`config.mk`:
```
export PLATFORM = asap7
export DESIGN_NAME = bus_arb_mux_flat
export DESIGN_NICKNAME = d
export VERILOG_FILES = /design/src/rtl/bus_pkg.sv /design/src/rtl/bus_arb_mux_if.sv /design/src/rtl/bus_arb_mux_rr_pick.sv /design/src/rtl/bus_arb_mux.sv /design/src/flat_wrapper.sv
export SDC_FILE = /design/constraint.sdc
export NUM_CORES = 1
export LEC_CHECK = 0
export ABC_AREA = 1
export ABC_CLOCK_PERIOD_IN_PS = 810
export BUFFER_PORTS_ARGS = -buffer_cell BUFx2_ASAP7_75t_R
export CAP_MARGIN = 0
export CORE_AREA = 1 1 28.6 28.8
export CORNER = TC
export CTS_CLUSTER_DIAMETER = 10
export CTS_CLUSTER_SIZE = 12
export DETAILED_ROUTE_END_ITERATION = 6
export DIE_AREA = 0 0 29.6 29.8
export GPL_ROUTABILITY_DRIVEN = 0
export HOLD_SLACK_MARGIN = 6.0
export RECOVER_POWER = 100
export SKIP_LAST_GASP = 1
export SLEW_MARGIN = 25
export SYNTH_ARGS = -nofsm -noshare
export SYNTH_HDL_FRONTEND = slang
export SYNTH_SLANG_ARGS = --single-unit
```
`constraint.sdc`:
```
# times in ps, capacitances in fF
create_clock -name clk -period 810 [get_ports clk]
set_input_delay 202.5 -clock clk [delete_from_list [all_inputs] [get_ports clk]]
set_output_delay 202.5 -clock clk [all_outputs]
set_load 10 [all_outputs]
```
`src/rtl/bus_pkg.sv`:
```
// Shared constants and types for the datapath bus arbiter/multiplexer.
package bus_pkg;

  localparam int BUS_MODE_MUX = 0;   // exclusive mux, lowest index wins
  localparam int BUS_MODE_RR  = 1;   // round-robin arbiter
  localparam int BUS_CNT_W    = 16;  // conflict counter width
  localparam int BUS_WIDTH    = 32;  // default bus width
  localparam int BUS_NUM_SRC  = 24;  // default number of bus sources

  // Bus ownership state; ST_OWNED is the owner_vld flag.
  typedef enum logic {
    ST_IDLE  = 1'b0,
    ST_OWNED = 1'b1
  } bus_state_e;

endpackage

```
`src/rtl/bus_arb_mux_if.sv`:
```
// Source/consumer bundle of the datapath bus.
// Optional conflict_cnt signal exists only with BUS_ARB_CONFLICT_CNT_EN.
interface bus_arb_mux_if #(
  parameter int NUM_SRC = bus_pkg::BUS_NUM_SRC,
  parameter int WIDTH   = bus_pkg::BUS_WIDTH
);

  logic [NUM_SRC*WIDTH-1:0]     src_data;
  logic [NUM_SRC-1:0]           src_req;
  logic                         cnt_clr;
  logic [NUM_SRC-1:0]           src_gnt;
  logic [WIDTH-1:0]             bus_out;
  logic                         bus_vld;
  logic                         conflict;
`ifdef BUS_ARB_CONFLICT_CNT_EN
  logic [bus_pkg::BUS_CNT_W-1:0] conflict_cnt;
`endif

  // Sources and consumers side.
  modport master (
    output src_data, src_req, cnt_clr,
    input  src_gnt, bus_out, bus_vld, conflict
`ifdef BUS_ARB_CONFLICT_CNT_EN
    , input conflict_cnt
`endif
  );

  // Arbiter side.
  modport slave (
    input  src_data, src_req, cnt_clr,
    output src_gnt, bus_out, bus_vld, conflict
`ifdef BUS_ARB_CONFLICT_CNT_EN
    , output conflict_cnt
`endif
  );

endinterface

```
`src/rtl/bus_arb_mux_rr_pick.sv`:
```
// Combinational find-first-set over a request vector, starting one past
// the given pointer and wrapping from N-1 back to 0.
module rr_pick #(
  parameter int N     = 24,
  parameter int IDX_W = $clog2(N)
) (
  input  logic [N-1:0]     req_i,
  input  logic [IDX_W-1:0] ptr_i,
  output logic [IDX_W-1:0] idx_o,
  output logic             found_o
);

  int               pos;
  logic [IDX_W-1:0] pos_idx;

  // Scan ptr+1, ptr+2, ... ptr+N (mod N); first set bit wins.
  always_comb begin
    idx_o   = '0;
    found_o = 1'b0;
    pos     = 0;
    pos_idx = '0;
    for (int k = 1; k <= N; k++) begin
      pos     = (int'(ptr_i) + k) % N;
      pos_idx = IDX_W'(pos);
      if (!found_o && req_i[pos_idx]) begin
        found_o = 1'b1;
        idx_o   = pos_idx;
      end
    end
  end

endmodule

```
`src/rtl/bus_arb_mux.sv`:
```
// Registered datapath bus multiplexer / round-robin arbiter.
// MODE 0: lowest requesting index wins, multi-request cycles flagged.
// MODE 1: round-robin with optional ownership lock (LOCK).
// Define BUS_ARB_CONFLICT_CNT_EN to add the saturating conflict counter.
module bus_arb_mux
  import bus_pkg::*;
#(
  parameter int NUM_SRC = BUS_NUM_SRC,
  parameter int WIDTH   = BUS_WIDTH,
  parameter int MODE    = BUS_MODE_MUX,
  parameter int LOCK    = 1
) (
  input  logic         clk,
  input  logic         clr,
  bus_arb_mux_if.slave bus
);

  localparam int                 IDX_W    = $clog2(NUM_SRC);
  localparam logic [IDX_W-1:0]   LAST_IDX = IDX_W'(NUM_SRC - 1);
  localparam logic [NUM_SRC-1:0] ONE      = NUM_SRC'(1);

  logic [WIDTH-1:0] src_arr [NUM_SRC];

  for (genvar i = 0; i < NUM_SRC; i++) begin : g_src
    assign src_arr[i] = bus.src_data[i*WIDTH +: WIDTH];
  end

  bus_state_e       state_q, state_d;
  logic [IDX_W-1:0] owner_q, owner_d;
  logic [IDX_W-1:0] ptr_q, ptr_d;
  logic [NUM_SRC-1:0] gnt_q, gnt_d;
  logic [WIDTH-1:0] bus_q, bus_d;
  logic             vld_q, vld_d;
  logic             conflict_q, conflict_d;

  logic [IDX_W-1:0] pick_ptr;
  logic [IDX_W-1:0] pick_idx;
  logic             pick_found;
  logic [IDX_W-1:0] win;
  logic             win_found;
  logic             lock_hit;

  // The mux mode is a plain priority search: start just past the top index.
  assign pick_ptr = (MODE == BUS_MODE_MUX) ? LAST_IDX : ptr_q;

  rr_pick #(
    .N     (NUM_SRC),
    .IDX_W (IDX_W)
  ) u_pick (
    .req_i   (bus.src_req),
    .ptr_i   (pick_ptr),
    .idx_o   (pick_idx),
    .found_o (pick_found)
  );

  // Winner selection and next-state of ownership, pointer and outputs.
  always_comb begin
    state_d    = ST_IDLE;
    owner_d    = owner_q;
    ptr_d      = ptr_q;
    gnt_d      = '0;
    bus_d      = '0;
    vld_d      = 1'b0;
    conflict_d = 1'b0;
    lock_hit   = (MODE == BUS_MODE_RR) && (LOCK != 0) &&
                 (state_q == ST_OWNED) && bus.src_req[owner_q];
    win        = lock_hit ? owner_q : pick_idx;
    win_found  = lock_hit || pick_found;

    if (MODE == BUS_MODE_MUX) begin
      conflict_d = (bus.src_req & (bus.src_req - ONE)) != '0;
    end

    if (win_found) begin
      state_d = ST_OWNED;
      owner_d = win;
      gnt_d   = ONE << win;
      bus_d   = src_arr[win];
      vld_d   = 1'b1;
      if (MODE == BUS_MODE_RR) begin
        ptr_d = win;
      end
    end
  end

  // Ownership state, round-robin pointer and registered outputs.
  always_ff @(posedge clk or negedge clr) begin
    if (!clr) begin
      state_q    <= ST_IDLE;
      owner_q    <= '0;
      ptr_q      <= LAST_IDX;
      gnt_q      <= '0;
      bus_q      <= '0;
      vld_q      <= 1'b0;
      conflict_q <= 1'b0;
    end else begin
      state_q    <= state_d;
      owner_q    <= owner_d;
      ptr_q      <= ptr_d;
      gnt_q      <= gnt_d;
      bus_q      <= bus_d;
      vld_q      <= vld_d;
      conflict_q <= conflict_d;
    end
  end

  assign bus.src_gnt  = gnt_q;
  assign bus.bus_out  = bus_q;
  assign bus.bus_vld  = vld_q;
  assign bus.conflict = conflict_q;

`ifdef BUS_ARB_CONFLICT_CNT_EN
  logic [BUS_CNT_W-1:0] cnt_q, cnt_d;

  // Saturating count of conflict cycles; clear beats increment.
  always_comb begin
    cnt_d = cnt_q;
    if (bus.cnt_clr) begin
      cnt_d = '0;
    end else if (conflict_d && (cnt_q != '1)) begin
      cnt_d = cnt_q + BUS_CNT_W'(1);
    end
  end

  // Conflict counter register.
  always_ff @(posedge clk or negedge clr) begin
    if (!clr) begin
      cnt_q <= '0;
    end else begin
      cnt_q <= cnt_d;
    end
  end

  assign bus.conflict_cnt = cnt_q;
`else
  logic unused_cnt_clr;
  assign unused_cnt_clr = bus.cnt_clr;
`endif

endmodule

```
`src/flat_wrapper.sv`:
```
// flat-port wrapper written by rule: the top's interface ports become plain ports
module bus_arb_mux_flat import bus_pkg::*;
#(
  parameter int NUM_SRC = BUS_NUM_SRC,
  parameter int WIDTH   = BUS_WIDTH,
  parameter int MODE    = BUS_MODE_MUX,
  parameter int LOCK    = 1
)
  (clk, clr, bus_src_data, bus_src_req, bus_cnt_clr, bus_src_gnt, bus_bus_out, bus_bus_vld, bus_conflict);
  bus_arb_mux_if #(.NUM_SRC(NUM_SRC), .WIDTH(WIDTH)) bus_i ();
  input  logic clk;
  input  logic clr;
  input wire logic [$bits(bus_i.src_data)-1:0] bus_src_data;
  input wire logic [$bits(bus_i.src_req)-1:0] bus_src_req;
  input wire logic [$bits(bus_i.cnt_clr)-1:0] bus_cnt_clr;
  output wire logic [$bits(bus_i.src_gnt)-1:0] bus_src_gnt;
  output wire logic [$bits(bus_i.bus_out)-1:0] bus_bus_out;
  output wire logic [$bits(bus_i.bus_vld)-1:0] bus_bus_vld;
  output wire logic [$bits(bus_i.conflict)-1:0] bus_conflict;
  assign bus_i.src_data = bus_src_data;
  assign bus_i.src_req = bus_src_req;
  assign bus_i.cnt_clr = bus_cnt_clr;
  assign bus_src_gnt = bus_i.src_gnt;
  assign bus_bus_out = bus_i.bus_out;
  assign bus_bus_vld = bus_i.bus_vld;
  assign bus_conflict = bus_i.conflict;
  bus_arb_mux #(.NUM_SRC(NUM_SRC), .WIDTH(WIDTH), .MODE(MODE), .LOCK(LOCK)) u_core (.clk(clk), .clr(clr), .bus(bus_i));
endmodule
```
# Word level (Yosys, flattened, before mapping)
# Index checks and enable logic that the tools add are counted.
totals:
  register_bits: 58
  inputBits: 795
  out_inout_bits: 58
  wordCells: 109
op_classes:
  addsub: 1
  n_lt_le_gt_ge: 1
  n_shift: 1
  mux: 53
  bitwise_logic: 2
  n_reduce_logical: 47
ops:
  columns: ["cell", "n"]
  rows:
  - ["32-bit binary-select mux with 5-bit select", 1]
  - ["5-bit 2-to-1 mux", 22]
  - ["32-bit 2-to-1 mux", 3]
  - ["1-bit 2-to-1 mux", 26]
  - ["24-bit AND", 1]
  - ["24-bit 2-to-1 mux", 1]
  - ["24-bit nonzero test", 1]
  - ["1-bit by 5-bit << shifter with 24-bit output, first input constant", 1]
  - ["24-bit by 1-bit subtractor with 24-bit output, second input constant", 1]
  - ["1-bit logical AND", 23]
  - ["1-bit zero test", 23]
  - ["6-bit >= comparator, second input constant", 1]
  - ["5-bit inverter with 6-bit output", 1]

# Logic depth before layout (Yosys ltp)
depth:
  ltp_word: 75
  mapped_depth: 19
  mapped_depth_nobuf: 16

# Cells and area by module
# From an unflattened synthesis, not the netlist that was laid out.
hier_totals:
  hier_cells: 1923
  area_unflattened_um2: 214.443
modules_own_cells:
  columns: ["module", "instances", "cells_each", "area_per_inst_um2", "seq_area_each_um2"]
  rows:
  - ["bus_arb_mux", 1, 1241, 145.406, 21.987]
  - ["rr_pick", 1, 682, 69.036, 0.000]

# Least setup slack after synthesis
# Ideal clock, no wire load.
synth_path:
  path_type: "input -> register"
  from: "input port bus_src_req[6]"
  to: "register u_core.bus_q[30], in the netlist u_core.bus.bus_out[30]"
  arrival_time_ps: 598.2
  t_required_ps: 781.7
  slack_ps: 183.5
  cell_stages: 17
  cell_sequence: "NOR2x1 > NAND2x1 > NOR3x2 > NAND2x2 > NOR2x2 > NAND2x2 > NOR2x1 > AND3x1 > BUFx3 > NOR2x1 > BUFx3 > BUFx3 > OAI21x1 > AO21x1 > AOI21x1 > NAND2x1 > OAI21x1"
synth_via:
  elab_chain_len: 58
  word_cells_on_any_way: 76
synth_rtl:
  columns: ["element", "line_no", "source"]
  rows:
  - ["from (decl)", "flat_wrapper.sv:14", "input wire logic [$bits(bus_i.src_req)-1:0] bus_src_req;"]
  - ["1-bit logical AND *", "bus_arb_mux_rr_pick.sv:25", "if (!found_o && req_i[pos_idx]) begin"]
  - ["1-bit 2-to-1 mux", "bus_arb_mux_rr_pick.sv:25", null]
  - ["1-bit zero test", "bus_arb_mux_rr_pick.sv:25", null]
  - ["1-bit logical AND", "bus_arb_mux_rr_pick.sv:25", null]
  - ["1-bit 2-to-1 mux", "bus_arb_mux_rr_pick.sv:25", null]
  - ["1-bit zero test", "bus_arb_mux_rr_pick.sv:25", null]
  - ["1-bit logical AND", "bus_arb_mux_rr_pick.sv:25", null]
  - ["1-bit 2-to-1 mux", "bus_arb_mux_rr_pick.sv:25", null]
  - ["(+42 left out)", null, null]
  - ["1-bit zero test", "bus_arb_mux_rr_pick.sv:25", null]
  - ["1-bit logical AND", "bus_arb_mux_rr_pick.sv:25", null]
  - ["5-bit 2-to-1 mux", "bus_arb_mux_rr_pick.sv:25", null]
  - ["5-bit inverter with 6-bit output (not written as such)", "bus_arb_mux.sv:78", "bus_d = src_arr[win];"]
  - ["32-bit binary-select mux with 5-bit select", "bus_arb_mux.sv:78", null]
  - ["32-bit 2-to-1 mux (not written as such) (2 in series)", "bus_arb_mux.sv:78", null]
  - ["32-bit 2-to-1 mux *", "bus_arb_mux.sv:74", "if (win_found) begin"]
  - ["net u_core.bus_d[30]", "bus_arb_mux.sv:32", "logic [WIDTH-1:0] bus_q, bus_d;"]
  - ["to (signal assigned)", "bus_arb_mux.sv:101", "bus_q <= bus_d;"]
  - ["to (decl)", "bus_arb_mux.sv:32", null]
# The timed path passes the listed nets; every way through them passes the cells marked *. The select of a mux whose other input is x is not followed.

# Worst setup path after layout
layout_path:
  from: "input port bus_src_req[0]"
  to: "register u_core.bus_q[16], in the netlist u_core.bus.bus_out[16]"
layout_via:
  elab_chain_len: 75
  word_cells_on_any_way: 98
layout_rtl:
  columns: ["element", "line_no"]
  rows:
  - ["1-bit 2-to-1 mux *", "bus_arb_mux_rr_pick.sv:25"]
  - ["1-bit zero test", "bus_arb_mux_rr_pick.sv:25"]
  - ["1-bit logical AND", "bus_arb_mux_rr_pick.sv:25"]
  - ["1-bit 2-to-1 mux", "bus_arb_mux_rr_pick.sv:25"]
  - ["1-bit zero test", "bus_arb_mux_rr_pick.sv:25"]
  - ["1-bit logical AND", "bus_arb_mux_rr_pick.sv:25"]
  - ["1-bit 2-to-1 mux", "bus_arb_mux_rr_pick.sv:25"]
  - ["1-bit zero test", "bus_arb_mux_rr_pick.sv:25"]
  - ["(+59 left out)", null]
  - ["1-bit zero test", "bus_arb_mux_rr_pick.sv:25"]
  - ["1-bit logical AND", "bus_arb_mux_rr_pick.sv:25"]
  - ["5-bit 2-to-1 mux", "bus_arb_mux_rr_pick.sv:25"]
  - ["5-bit inverter with 6-bit output (not written as such)", "bus_arb_mux.sv:78"]
  - ["32-bit binary-select mux with 5-bit select", "bus_arb_mux.sv:78"]
  - ["32-bit 2-to-1 mux (not written as such) (2 in series)", "bus_arb_mux.sv:78"]
  - ["32-bit 2-to-1 mux *", "bus_arb_mux.sv:74"]
  - ["net u_core.bus_d[16]", "bus_arb_mux.sv:32"]
# Marked as above.

==> impl_metrics.csv <==
group,metric,value,unit
floorplan,die_h,29.8,um
setup_path,crit_family,"simple AND/OR/NAND/NOR gates",
setup_path,required,843,ps
global_routing,grt_pass1_vias,21200,
floorplan,io_pins,853,
clocking,cts_resized,0,
route,drtPass1Iterations,4,
timing,hold_viol,0,
route,drcViolationCount,0,
layout,nets,3630,
clocking,clk_path_buf_depth,2,
layout,finalNonFillerCells,3096,
logic_synthesis,yosysWarnings,1,
logic_synthesis,ys_ff_latch,58,
timing,worst_slack,48.7,ps
clocking,cts.sinks,58,
setup_path,critical_path_class,"in -> reg",
timing,min_period,761,ps
power_and_ir_drop,finalPower,0.500,mW
power_and_ir_drop,vdd.ir_drop.worst,0.699,mV
route,vias,23200,
place,port_buffers,851,
layout,final_core_util,39.7,%
clocking,post-cts-setup-buffers,0,
setup_path,cp_cell_sequence,"BUFx2 -> NOR2x1 -> NAND2x2 -> NOR3x2 -> NAND2x2 -> NOR2x1 -> NAND2x2 -> NOR2x1 -> OA21x2 -> INVx1 -> AND3x1 -> AND2x2 -> BUFx6f -> OAI21x1 -> NAND2x1 -> NOR2x1 -> OAI21x1",
logic_synthesis,synthCells,2056,
place,dp_slack,54.4,ps
power_and_ir_drop,p_per_area,1660,nW/um^2
floorplan,start_util,30.9,%
timing,finalSetupViolations,0,
setup_path,cp.arrival,794,ps
run_status,status,"complete, no violations",
timing,worst_pin_slew,297,ps
route,ant_nets,0,
layout,area_growth,28.4,%
setup_path,cp_max_fo,32,
logic_synthesis,synth.distinct_cells,32,
setup_path,cpMaxStageDelayCell,"AND3x1",
place,dp.cells,3079,
flow_run,maxCapViolations,0,
layout,fill_cells,4175,
route,via_per_inst,7.51,
place,hpwl,8240,um
clocking,cts_max_level,3,
global_routing,grt_max_degree,71,
logic_synthesis,avgSynthCellArea,0.114,sq um
global_routing,track_usage,13.1,%
timing,finalSetupTns,0,ps
clocking,ctsHoldBuffers,0,
layout,drive_above_1_share,34.5,%
floorplan,dieWidth,29.6,um
clocking,cts.clk_slew.worst_paths,16,ps
setup_path,crit_top_cell,"NOR2x1",
place,place_area,299,sq um
worst_hold_path,hold_class,"in -> reg",
global_routing,overflow,0,
power_and_ir_drop,p_leak,229,nW
setup_path,crit_buf_inv,3,
route,drtIter0Drc,407,
layout,diodes,0,
floorplan,core_area,758,sq um
clocking,root_buffer,"BUFx8",
setup_path,cpPeakStageDelay,51,ps
clocking,cts_tree,"built",
timing,fmax,1310,MHz
timing,rsz0062_at_grt,"false",
setup_path,cp-end-kind,"register",
timing,slew_headroom,7.17,%
route,routedWlPerCell,3.20,um
floorplan,die_area,882,sq um
logic_synthesis,seq_area_frac_synth,9.38,%
timing,finalMaxSlewViolations,0,
layout,final_cell_area,301,sq um
logic_synthesis,synthesis.area,234,sq um
global_routing,grt_pass1_wl,13800,um
timing,fin_crit_sh,94.0,%
setup_path,cp-start-kind,"input port",
timing,hold_ws,154,ps
clocking,cts_made_buffers,9,
route,routed_wl,9900,um
floorplan,rows,102,
[placed cells by master (no fill, tap or decap), types with 2 or more instances in the layout]
| cell | n |
|---|---|
| NAND3x1 | 292 |
| BUFx6f | 29 |
| OA21x2 | 7 |
| NOR3x1 | 2 |
| INVx2 | 3 |
| OR3x1 | 32 |
| BUFx2 | 853 |
| AOI22x1 | 2 |
| AND2x2 | 11 |
| AOI21x1 | 385 |
| INVx1 | 159 |
| OAI21x1 | 424 |
| NAND2x1 | 266 |
| BUFx3 | 37 |
| NOR2x1 | 67 |
| NAND2x2 | 3 |
| OR4x1 | 4 |
| MAJx2 | 8 |
| TIEHIx1 | 58 |
| BUFx8 | 9 |
| INVx5 | 3 |
| INVx3 | 3 |
| AND3x1 | 10 |
| DFFASRHQNx1 | 58 |
| BUFx10 | 8 |
| AO21x1 | 97 |
[path summary, 6_finish.rpt]
check / startpoint / to / slack (ps) / depth (start not counted)
worst max-delay path: bus_src_req[0] / u_core.bus.bus_out[16] / 49 / 17
worst min-delay path: bus_src_req[0] / u_core.bus.src_gnt[0] / 154 / 1
max in group asynchronous: clr / u_core.bus.bus_out[6] / 525 / 2
min in group asynchronous: clr / u_core.bus.src_gnt[7] / 215 / 2
[cell families after synthesis]
group | synth area share [%]
AOI/OAI and AO/OA | 44.4
and+or+nand+nor | 35.3
buffers and inverters | 10.5
DFF | 9.38
adders and majority gates | 0.448
other | 0.0187
[layout make-up]
type	count	area, sq um	share of cell area [%]
Multi-Input combinational cell	1616	188	62.3
Timing Repair Buffer	928	71.7	23.8
Sequential cell	58	22.0	7.30
Tap cell	256	7.46	2.48
Inverter	164	7.36	2.45
Tie cell	58	2.54	0.843
Clock buffer	9	1.57	0.523
Clock inverter	7	0.846	0.281
[cells in the mapped netlist, drive strengths merged]
cell,n,area (sq um)
OAI21,424,49.5
AOI21,385,44.9
NAND3,292,47.0
NAND2,269,23.7
BUF,217,17.3
INV,164,7.20
AO21,97,8.49
NOR2,68,6.12
DFFASRHQN,58,22.0
OR3,32,2.80
AND2,11,0.962
AND3,10,0.875
MAJ,8,1.05
OA21,7,0.714
OR4,4,0.408
NOR3,3,0.612
AOI22,2,0.292
AND4,1,0.102
OA211,1,0.117
OAI22,1,0.146
OR5,1,0.117
TIEHI,1,0.0437
[layer usage]
| layer | up-vias | share of wire (%) | routed length, um | global-route usage (%) |
|---|---|---|---|---|
| M7 | - | 0 | 0 | 0 |
| M6 | 8 | 0.010 | 1 | 0 |
| M5 | 10 | 9.4 | 935 | 7.12 |
| M4 | 558 | 14 | 1360 | 6.91 |
| M3 | 1870 | 40 | 4010 | 21.8 |
| M2 | 12200 | 36 | 3600 | 29.4 |
| M1 | 8567 | - | - | - |
[power by group]
group          total, mW  internal, mW  leakage, nW  switching, mW
combinational      0.345         0.137          217          0.208
clock             0.0842        0.0423         2.90         0.0420
sequential        0.0708        0.0682         9.41        0.00265
[state kept, by name, summed over array words and instances, names as in the netlist]
name / flops
u_core.bus.bus_out: 32
u_core.bus.bus_vld: 1
u_core.bus.conflict: 1
u_core.bus.src_gnt: 24
No activity file was read; power rests on OpenSTA's default activity.
